$ cat config.mk
export PLATFORM = ihp-sg13g2
export DESIGN_NAME = led_display
export DESIGN_NICKNAME = d
export VERILOG_FILES = /design/src/rtl/led_display.sv
export SDC_FILE = /design/constraint.sdc
export NUM_CORES = 1
export LEC_CHECK = 0
export ABC_AREA = 1
export BUFFER_PORTS_ARGS = -buffer_cell sg13g2_buf_2
export CORE_ASPECT_RATIO = 1.1
export CORE_UTILIZATION = 38
export DETAILED_ROUTE_END_ITERATION = 8
export PLACE_DENSITY = 0.65
export SETUP_SLACK_MARGIN = 0.3
export SKIP_LAST_GASP = 1
export SYNTH_ARGS = -nofsm -noshare
export SYNTH_HDL_FRONTEND = slang
export SYNTH_SLANG_ARGS = --single-unit
$ cat constraint.sdc
create_clock -name clk -period 1.8 [get_ports clk]
set_input_delay 0.09 -clock clk [delete_from_list [all_inputs] [get_ports clk]]
set_output_delay 0.09 -clock clk [all_outputs]
set_load 0.005 [all_outputs]
$ cat src/rtl/led_display.sv
// ---------------------------------------------------------------------------
// led_display: 8-digit multiplexed seven-segment display fed by an ASCII
// character stream. Accepted characters shift into an 8-entry buffer from
// the right (digit 0). The digits are scanned one at a time, and each digit
// stays enabled for SCAN_CYCLES clocks. EN and SEGS are active-low outputs.
//
// Optional feature: define LED_DISPLAY_HEX_EN to also accept the ASCII
// letters 'A'..'F' and 'a'..'f' as the hex values 10..15.
// ---------------------------------------------------------------------------
module led_display #(
    parameter int SCAN_CYCLES = 20000
) (
    input  logic       clk,
    input  logic       rst,
    input  logic [7:0] recv_data,
    input  logic       recv_valid,
    output logic [7:0] EN,
    output logic [7:0] SEGS
);

    localparam int CNT_W = (SCAN_CYCLES > 1) ? $clog2(SCAN_CYCLES) : 1;
    localparam logic [CNT_W-1:0] CNT_MAX = CNT_W'(SCAN_CYCLES - 1);

    // One buffer entry: a 4-bit hex value plus a blank flag.
    typedef struct packed {
        logic       blank;
        logic [3:0] val;
    } entry_t;

    localparam entry_t BLANK_ENTRY = '{blank: 1'b1, val: 4'h0};

    entry_t [7:0]     buf_q, buf_d;
    logic [CNT_W-1:0] cnt_q, cnt_d;
    logic [2:0]       idx_q, idx_d;
    logic [7:0]       en_q, en_d;
    logic [7:0]       segs_q, segs_d;

    logic             accept;
    logic [3:0]       char_val;

    // Active-low segment pattern {a,b,c,d,e,f,g,dp}; dp is always off.
    function automatic logic [7:0] seg_code(input entry_t e);
        logic [7:0] code;
        if (e.blank) begin
            code = 8'hFF;
        end else begin
            case (e.val)
                4'h0:    code = 8'h03;
                4'h1:    code = 8'h9F;
                4'h2:    code = 8'h25;
                4'h3:    code = 8'h0D;
                4'h4:    code = 8'h99;
                4'h5:    code = 8'h49;
                4'h6:    code = 8'h41;
                4'h7:    code = 8'h1F;
                4'h8:    code = 8'h01;
                4'h9:    code = 8'h09;
                4'hA:    code = 8'h11;
                4'hB:    code = 8'hC1;
                4'hC:    code = 8'h63;
                4'hD:    code = 8'h85;
                4'hE:    code = 8'h61;
                default: code = 8'h71;
            endcase
        end
        return code;
    endfunction

    // Classify the incoming ASCII code and extract its hex value.
    always_comb begin
        // NOTE: defaults first so every path assigns both signals; no latch is inferred.
        accept   = 1'b0;
        char_val = 4'h0;
        if (recv_data >= 8'h30 && recv_data <= 8'h39) begin
            accept   = 1'b1;
            char_val = recv_data[3:0];
        end
`ifdef LED_DISPLAY_HEX_EN
        else if ((recv_data >= 8'h41 && recv_data <= 8'h46) ||
                 (recv_data >= 8'h61 && recv_data <= 8'h66)) begin
            // 'A'/'a' have low nibble 1, so adding 9 maps them to 10.
            accept   = 1'b1;
            char_val = recv_data[3:0] + 4'd9;
        end
`endif
    end

    // Next-state logic: buffer shift, scan timing and the output registers.
    always_comb begin
        buf_d = buf_q;
        if (recv_valid && accept) begin
            buf_d = {buf_q[6:0], entry_t'{blank: 1'b0, val: char_val}};
        end

        cnt_d = cnt_q + CNT_W'(1);
        idx_d = idx_q;
        if (cnt_q == CNT_MAX) begin
            cnt_d = '0;
            idx_d = idx_q + 3'd1;
        end

        en_d   = ~(8'b1 << idx_q);
        segs_d = seg_code(buf_q[idx_q]);
    end

    // State registers; reset blanks the display and restarts the scan at digit 0.
    always_ff @(posedge clk or posedge rst) begin
        // NOTE: the buffer is only 8 small entries, so it is reset like any other
        // flop; that is what guarantees a blank display straight out of reset.
        if (rst) begin
            buf_q  <= {8{BLANK_ENTRY}};
            cnt_q  <= '0;
            idx_q  <= 3'd0;
            en_q   <= 8'hFF;
            segs_q <= 8'hFF;
        end else begin
            // NOTE: non-blocking assignments so every flop samples pre-edge values.
            buf_q  <= buf_d;
            cnt_q  <= cnt_d;
            idx_q  <= idx_d;
            en_q   <= en_d;
            segs_q <= segs_d;
        end
    end

    assign EN   = en_q;
    assign SEGS = segs_q;

endmodule

==> results of run 1 <==
## cells by family after synthesis
kind of cell              Yosys count
muxes                              24
xor gates and xnor gates            8
other                               1
buffers and inverters              61
AOI/OAI and AO/OA                  52
and+or+nand+nor                   106
DFF                                73
## layer usage
metal	share of wire, %	global-route usage, %	vias up	wire length (µm)
Metal1	-	-	1276	-
Metal4	1.5	0	0	126
Metal3	44	7.91	24	3760
Metal2	55	13.1	982	4730
Metal5	0	0	-	0
## cells in the final DEF (no fill, tap or decap), types with 6 or more instances in the layout
cell and count:
dfrbpq_1 72, inv_1 54, nand2_1 36, buf_1 32, buf_2 28, mux2_1 24, nor2_1 23, o21ai_1 23
buf_8 16, a21oi_1 15, a22oi_1 12, nand3_1 11, nor2b_1 6
## layout make-up
type | count | area share (%)
timing repair buffer | 65 | 8.25
multi-input combinational | 190 | 29.0
clock buffer | 17 | 5.71
tie | 1 | 0.106
sequential | 73 | 52.2
inverter | 52 | 4.26
clock inverter | 7 | 0.555
## registers in the layout (all words and copies together), names as in the netlist
name,flops
SEGS,7
idx_q,3
EN,8
buf_q,40
cnt_q,15
## timing repair
item / 4_1_cts / 5_1_grt
pin swaps: 1 / 4
endpoints found under the hold margin: 4 / 0
resized for setup: 4 / 11
setup buffers: 1 / 6
endpoints found under the setup margin: 7 / 9
hold buffers: 4 / 0
## through the flow
| stage | hold WS, ns | area, µm² |
|---|---|---|
| 3_5_place_dp | 0.281 | 6260 |
| 5_1_grt | 0.0280 | 6860 |
| 2_1_floorplan | 0.221 | 5880 |
| 6_report | 0.0278 | 6860 |
| 4_1_cts | 0.0250 | 6780 |
| 3_3_place_gp | 0.268 | 6260 |
## synth_stat cells
master	number	share of area, %
a21oi_2	1	0.25
mux2_1	24	7.4
and3_1	3	0.65
nor3_1	5	0.77
and2_1	1	0.15
tiehi	1	0.12
nor2b_1	6	0.93
nand2b_1	4	0.62
nor2b_2	1	0.22
nand2_1	40	4.9
buf_1	9	1.1
nand2_2	1	0.19
dfrbpq_1	73	61
inv_1	52	4.8
a21oi_1	15	2.3
xor2_1	4	0.99
nor3_2	3	0.83
a221oi_1	1	0.25
nand3_1	11	1.7
o21ai_1	23	3.5
a22oi_1	12	2.2
xnor2_1	4	0.99
nand4_1	1	0.19
nor2_2	1	0.19
nor2_1	25	3.1
nor4_1	4	0.74
## critical path, delay by kind of cell (launching register included)
family | cells | cell delay [ns]
flip-flops | 1 | 0.21
AND/OR/NAND/NOR | 9 | 1.07
## worst min-delay path by stage
stage	startpoint	endpoint	slack (ns)	cells past startpoint
global route	recv_valid	buf_q[11]	0.03	3
global placement	cnt_q[0]	cnt_q[0]	0.27	1
CTS	recv_valid	buf_q[11]	0.02	3
detailed placement	buf_q[19]	buf_q[19]	0.28	2
finish	recv_valid	buf_q[11]	0.03	3
floorplan	recv_data[2]	buf_q[2]	0.22	1
## power groups by stage
stage               registers (mW)  clock network [mW]  logic, mW
floorplan                     2.44                   0      0.188
global route                  2.45                1.21      0.340
CTS                           2.44                1.13      0.288
finish                        2.44                1.11      0.298
detailed placement            2.46                   0      0.281
global placement              2.46                   0      0.273
==> load_flow_metrics.sql, run 1 <==
INSERT INTO impl_metrics (metric_group, metric, value, unit) VALUES
('setup_path', 'timing.critical_path.mode_cell', 'nor3_2', ''),
('layout', 'synthToLayoutAreaGrowth', '16.7', '%'),
('logic_synthesis', 'avg_inst_size_synth', '18.1', 'µm²'),
('setup_path', 'worst_r2r_startpoint', 'cnt_q[0]', ''),
('power', 'power_total', '3.84', 'mW'),
('power', 'leakage', '556', 'nW'),
('floorplan', 'design.portCount', '27', ''),
('placed_design', 'port_buffers', '25', ''),
('drt', 'vias_per_cell', '5.63', ''),
('floorplan', 'taps', '0', ''),
('setup_path', 'reg2reg_depth', '9', ''),
('layout', 'antenna_cells_inserted', '0', ''),
('power', 'switching_power', '0.635', 'mW'),
('min_path', 'worst_hold_path_class', 'primary input to flip-flop', ''),
('timing', 'period_minus_slack', '1.39', 'ns'),
('layout', 'num-fill-cells', '892', ''),
('setup_path', 'critical_path_source', 'cnt_q[0]', ''),
('flow_run', 'reported_max_cap_violation_count', '0', ''),
('power', 'power.clock.fraction', '28.9', '%'),
('clock_tree', 'tritoncts.num_buffers', '17', ''),
('setup_path', 'critPathMaxFanout', '4', ''),
('power', 'power.switching_fraction', '16.5', '%'),
('setup_path', 'critPathLaunchType', 'flip-flop', ''),
('timing', 'max_clock_freq', '718', 'MHz'),
('floorplan', 'die-area', '25400', 'µm²'),
('layout', 'multiInputGateArea', '1990', 'µm²'),
('setup_path', 'worst_r2r_endpoint', 'cnt_q[14]', ''),
('clock_tree', 'htree_num_levels', '4', ''),
('layout', 'final_util', '45.2', '%'),
('setup_path', 'timing.critical_path.required', '2.02', 'ns'),
('clock_tree', 'clkLatencyLatePin', '0.34', 'ns'),
('outcome', 'failed_checks', 'max-fanout violations', ''),
('logic_synthesis', 'ys_seq_area_share', '60.8', '%'),
('drt', 'drcViolationCount', '0', ''),
('setup_path', 'cp.arrival', '1.61', 'ns'),
('logic_synthesis', 'synth-seq-cells', '73', ''),
('layout', 'ff_latch_area', '3580', 'µm²'),
('timing', 'final.setup_skew', '0.00357', 'ns'),
('timing', 'timing.final.setup_violations', '0', ''),
('clock_tree', 'number_of_sinks_driven_by_the_clock_tree', '73', ''),
('placed_design', 'dp_slack', '0.200', 'ns'),
('timing', 'rsz0062_at_grt', 'false', ''),
('power', 'power_density', '560', 'nW/µm²'),
('clock_tree', 'clock_tree.root_cell', 'buf_4', ''),
('setup_path', 'timing.critical_path.slowest_stage_cell', 'dfrbpq_1', ''),
('outcome', 'run_status', 'finished, violations left', ''),
('timing', 'slew_headroom', '88.2', '%'),
('timing', 'slew_violations', '0', ''),
('drt', 'routed_wire_length_per_instance', '21.3', 'µm'),
('layout', 'design.final.nets', '411', ''),
('setup_path', 'end_point_of_the_critical_path', 'cnt_q[14]', ''),
('logic_synthesis', 'post_synth_mux_area_share', '7.41', '%'),
('setup_path', 'r2r_setup_slack', '0.41', 'ns'),
('setup_path', 'critical_path.max_stage_delay', '0.21', 'ns'),
('clock_tree', 'tritoncts_clock_tree', 'done', ''),
('clock_tree', 'clk_transition_reported_paths', '0.03', 'ns'),
('timing', 'tightest_slew', '0.296', 'ns'),
('timing', 'fanout_violations', '1', ''),
('drt', 'routed_wirelength', '8.62', 'mm'),
('global_routing', 'grt_residual_overflow', '0', ''),
('global_routing', 'number_of_global_route_vias_before_repair', '2415', ''),
('logic_synthesis', 'largest_family_of_logic_cells_by_synthesized_area', 'simple AND/OR/NAND/NOR gates', ''),
('setup_path', 'criticalPathCategory', 'flip-flop to flip-flop', ''),
('timing', 'setup_tns', '0', 'ns'),
('logic_synthesis', 'synth-compound-area-share', '8.57', '%'),
('logic_synthesis', 'ys_warn_count', '1', ''),
('power', 'power.ir.vdd_worst', '0.0107', 'V'),
('global_routing', 'grt_pass1_wl', '14.5', 'mm'),
('logic_synthesis', 'synth-simple-area-share', '15.2', '%'),
('power', 'share_seq_of_total_power', '63.4', '%'),
('drt', 'detailedRoute.firstPassIterationCount', '4', '');
No activity file was read; power rests on OpenSTA's default activity.
==> inputs of run 2 (changes only) <==
clock period = 1.3 ns   (was 1.8 ns; I/O delays follow)
==> run 2 against run 1 <==
Effect of this change:
- the flow finishes with violations (max-fanout violations, negative setup slack)
- worst setup slack worse by 0.41 ns
- final cell count up 11%
- worst hold slack better by 0.057 ns
- routed wire length up 13%
- cell area up 7.5%
- critical path type unchanged
- largest cell class unchanged
==> load_flow_metrics.sql, run 2 (synthesis results as in run 1) <==
INSERT INTO impl_metrics (metric_group, metric, value, unit) VALUES
('floorplan', 'design.portCount', '27', ''),
('global_routing', 'grt_pass1_wl', '15.5', 'mm'),
('layout', 'commonest_cells_after_routing_fill_and_taps_aside', '68 x dfrbpq_1, 61 x buf_1, 46 x inv_1', ''),
('setup_path', 'end_point_of_the_critical_path', 'SEGS[6]', ''),
('clock_tree', 'number_of_sinks_driven_by_the_clock_tree', '73', ''),
('timing', 'slew_headroom', '91.0', '%'),
('timing', 'fanout_violations', '1', ''),
('clock_tree', 'clkLatencyLatePin', '0.33', 'ns'),
('setup_path', 'worst_r2r_startpoint', 'idx_q[0]', ''),
('timing', 'max_clock_freq', '766', 'MHz'),
('drt', 'drcViolationCount', '0', ''),
('setup_path', 'critPathLaunchType', 'flip-flop', ''),
('power', 'power_density', '735', 'nW/µm²'),
('clock_tree', 'tritoncts.num_buffers', '17', ''),
('setup_path', 'timing.critical_path.required', '1.52', 'ns'),
('global_routing', 'global_route.usage.total', '5.39', '%'),
('floorplan', 'core.rowCount', '34', ''),
('placed_design', 'dp_slack', '0.00652', 'ns'),
('layout', 'most_common_cell_after_layout_fill_and_taps_aside', 'dfrbpq_1', ''),
('setup_path', 'crit_path_end_kind', 'flip-flop', ''),
('floorplan', 'start_util', '38.7', '%'),
('clock_tree', 'clock_tree.root_cell', 'buf_4', ''),
('timing', 'rsz0062_at_grt', 'true', ''),
('timing', 'slew_violations', '0', ''),
('setup_path', 'cp.arrival', '1.52', 'ns'),
('placed_design', 'post-place-cells', '378', ''),
('layout', 'design.final.nets', '456', ''),
('placed_design', 'post-dp-hpwl', '6.71', 'mm'),
('layout', 'final_util', '48.6', '%'),
('timing', 'final.setup_skew', '0.00248', 'ns'),
('setup_path', 'path_cells', 'inv_4 -> nor2_2 -> buf_2 -> a22oi_1 -> nand3_1 -> nand2_2 -> buf_1 -> buf_1 -> nor4_2 -> buf_1 -> nor3_2', ''),
('setup_path', 'r2r_setup_slack', '-0.006', 'ns'),
('timing', 'tightest_slew', '0.227', 'ns'),
('layout', 'synthToLayoutAreaGrowth', '25.4', '%'),
('power', 'share_seq_of_total_power', '62.3', '%'),
('floorplan', 'chipHeight', '165', 'µm'),
('power', 'power.switching_fraction', '17.1', '%'),
('drt', 'vias_per_cell', '5.67', ''),
('drt', 'detail-route-antenna-nets', '0', ''),
('placed_design', 'place.gp.congestion', '0.508', ''),
('clock_tree', 'clk_transition_reported_paths', '0.03', 'ns'),
('outcome', 'run_status', 'finished, violations left', ''),
('flow_run', 'reported_max_cap_violation_count', '0', ''),
('power', 'power.clock.fraction', '28.3', '%'),
('layout', 'antenna_cells_inserted', '0', ''),
('layout', 'layout-drive-gt1-share', '25.3', '%'),
('drt', 'detailedRoute.firstPassIterationCount', '4', ''),
('layout', 'layout.cells.non_filler', '450', ''),
('drt', 'routed_wirelength', '9.77', 'mm'),
('setup_path', 'reg2reg_depth', '11', ''),
('power', 'leakage', '531', 'nW'),
('power', 'power_report.internal_total', '4.49', 'mW'),
('drt', 'routed_wire_length_per_instance', '21.7', 'µm'),
('power', 'power.ir.vdd_worst', '0.0116', 'V'),
('setup_path', 'critical_path_source', 'idx_q[0]', ''),
('global_routing', 'grt_antenna_before_repair', '0', ''),
('outcome', 'failed_checks', 'max-fanout violations, negative setup slack', ''),
('layout', 'multiInputGateArea', '2070', 'µm²'),
('setup_path', 'criticalPathCategory', 'flip-flop to flip-flop', ''),
('clock_tree', 'tritoncts_clock_tree', 'done', ''),
('drt', 'num_vias', '2552', ''),
('timing', 'final_hold_viol_count', '0', ''),
('clock_tree', 'max-clock-path-buffers', '2', ''),
('timing', 'period_minus_slack', '1.31', 'ns'),
('layout', 'registers.top_by_ff_count', 'buf_q', ''),
('setup_path', 'timing.critical_path.mode_cell', 'buf_1', ''),
('placed_design', 'port_buffers', '25', ''),
('floorplan', 'die_width', '154', 'µm'),
('clock_tree', 'htree_num_levels', '4', ''),
('power', 'comb_power_share', '9.4', '%'),
('setup_path', 'timing.critical_path.slowest_stage_cell', 'dfrbpq_2', ''),
('timing', 'final_min_period_over_clock_period', '100', '%'),
('timing', 'setup_slack', '-0.00597', 'ns'),
('layout', 'num-fill-cells', '873', ''),
('layout', 'largest_register_ffs', '40', ''),
('setup_path', 'critPathMaxFanout', '6', ''),
('drt', 'drtIter0Drc', '163', ''),
('floorplan', 'taps', '0', ''),
('timing', 'worst_hold_slack', '0.0848', 'ns'),
('setup_path', 'critical_path.max_stage_delay', '0.22', 'ns'),
('timing', 'setup_tns', '-0.00597', 'ns'),
('power', 'switching_power', '0.929', 'mW'),
('min_path', 'worst_hold_path_class', 'primary input to flip-flop', ''),
('global_routing', 'grt_residual_overflow', '0', ''),
('setup_path', 'worst_r2r_endpoint', 'SEGS[6]', ''),
('timing', 'timing.final.setup_violations', '1', ''),
('floorplan', 'core_area', '15200', 'µm²'),
('layout', 'ff_latch_area', '3590', 'µm²'),
('global_routing', 'number_of_global_route_vias_before_repair', '2620', ''),
('floorplan', 'die-area', '25400', 'µm²'),
('global_routing', 'largest_net_degree_at_the_start_of_global_routing', '17', '');
[run 2: power groups by stage]
stage | clock network [mW] | registers, mW | logic [mW]
finish | 1.54 | 3.38 | 0.509
floorplan | 0 | 3.38 | 0.280
global placement | 0 | 3.41 | 0.401
global route | 1.67 | 3.39 | 0.571
detailed placement | 0 | 3.41 | 0.413
CTS | 1.57 | 3.38 | 0.466
[run 2: timing repair]
| item | 4_1_cts | 5_1_grt |
|---|---|---|
| resized for setup | 14 | 27 |
| hold buffers | 4 | 0 |
| setup buffers | 27 | 17 |
| endpoints found under the hold margin | 4 | 0 |
| pin swaps | 12 | 16 |
| endpoints found under the setup margin | 16 | 20 |
[run 2: layout make-up]
class,count,share of cell area (%)
clock buffers,17,5.31
flip-flops and latches,73,48.6
repair buffers,110,13.0
clock inverters,7,0.517
tie cells,1,0.0984
multi-input cells,190,28.1
inverters,52,4.35
[run 2: worst min path at each step]
stage | to | cells after the start | from
floorplan | buf_q[2] | 1 | recv_data[2]
global placement | cnt_q[0] | 1 | cnt_q[0]
detailed placement | cnt_q[0] | 1 | cnt_q[0]
CTS | buf_q[6] | 4 | recv_valid
global route | buf_q[11] | 4 | recv_valid
finish | buf_q[6] | 4 | recv_valid
[run 2: critical path, delay by kind of cell (launching register included)]
kind / cells / cell delay, ns
compound gates: 1 / 0.07
buf+inv: 5 / 0.46
flops: 1 / 0.22
simple gates: 5 / 0.43
[run 2: per-stage QoR]
step                power [mW]  cell area [µm²]
floorplan                 3.66             5960
CTS                       5.42             7140
global placement          3.81             6410
global route              5.63             7380
detailed placement        3.82             6410
finish                    5.42             7380
[run 2: per-layer routing]
layer / wire length (µm) / vias up / global-route usage [%] / part of all wire (%)
Metal1: - / 1362 / - / -
Metal2: 5360 / 1140 / 14.5 / 55
Metal3: 4140 / 50 / 7.94 / 42
Metal4: 264 / 0 / 0.0559 / 2.7
Metal5: 0 / - / 0 / 0
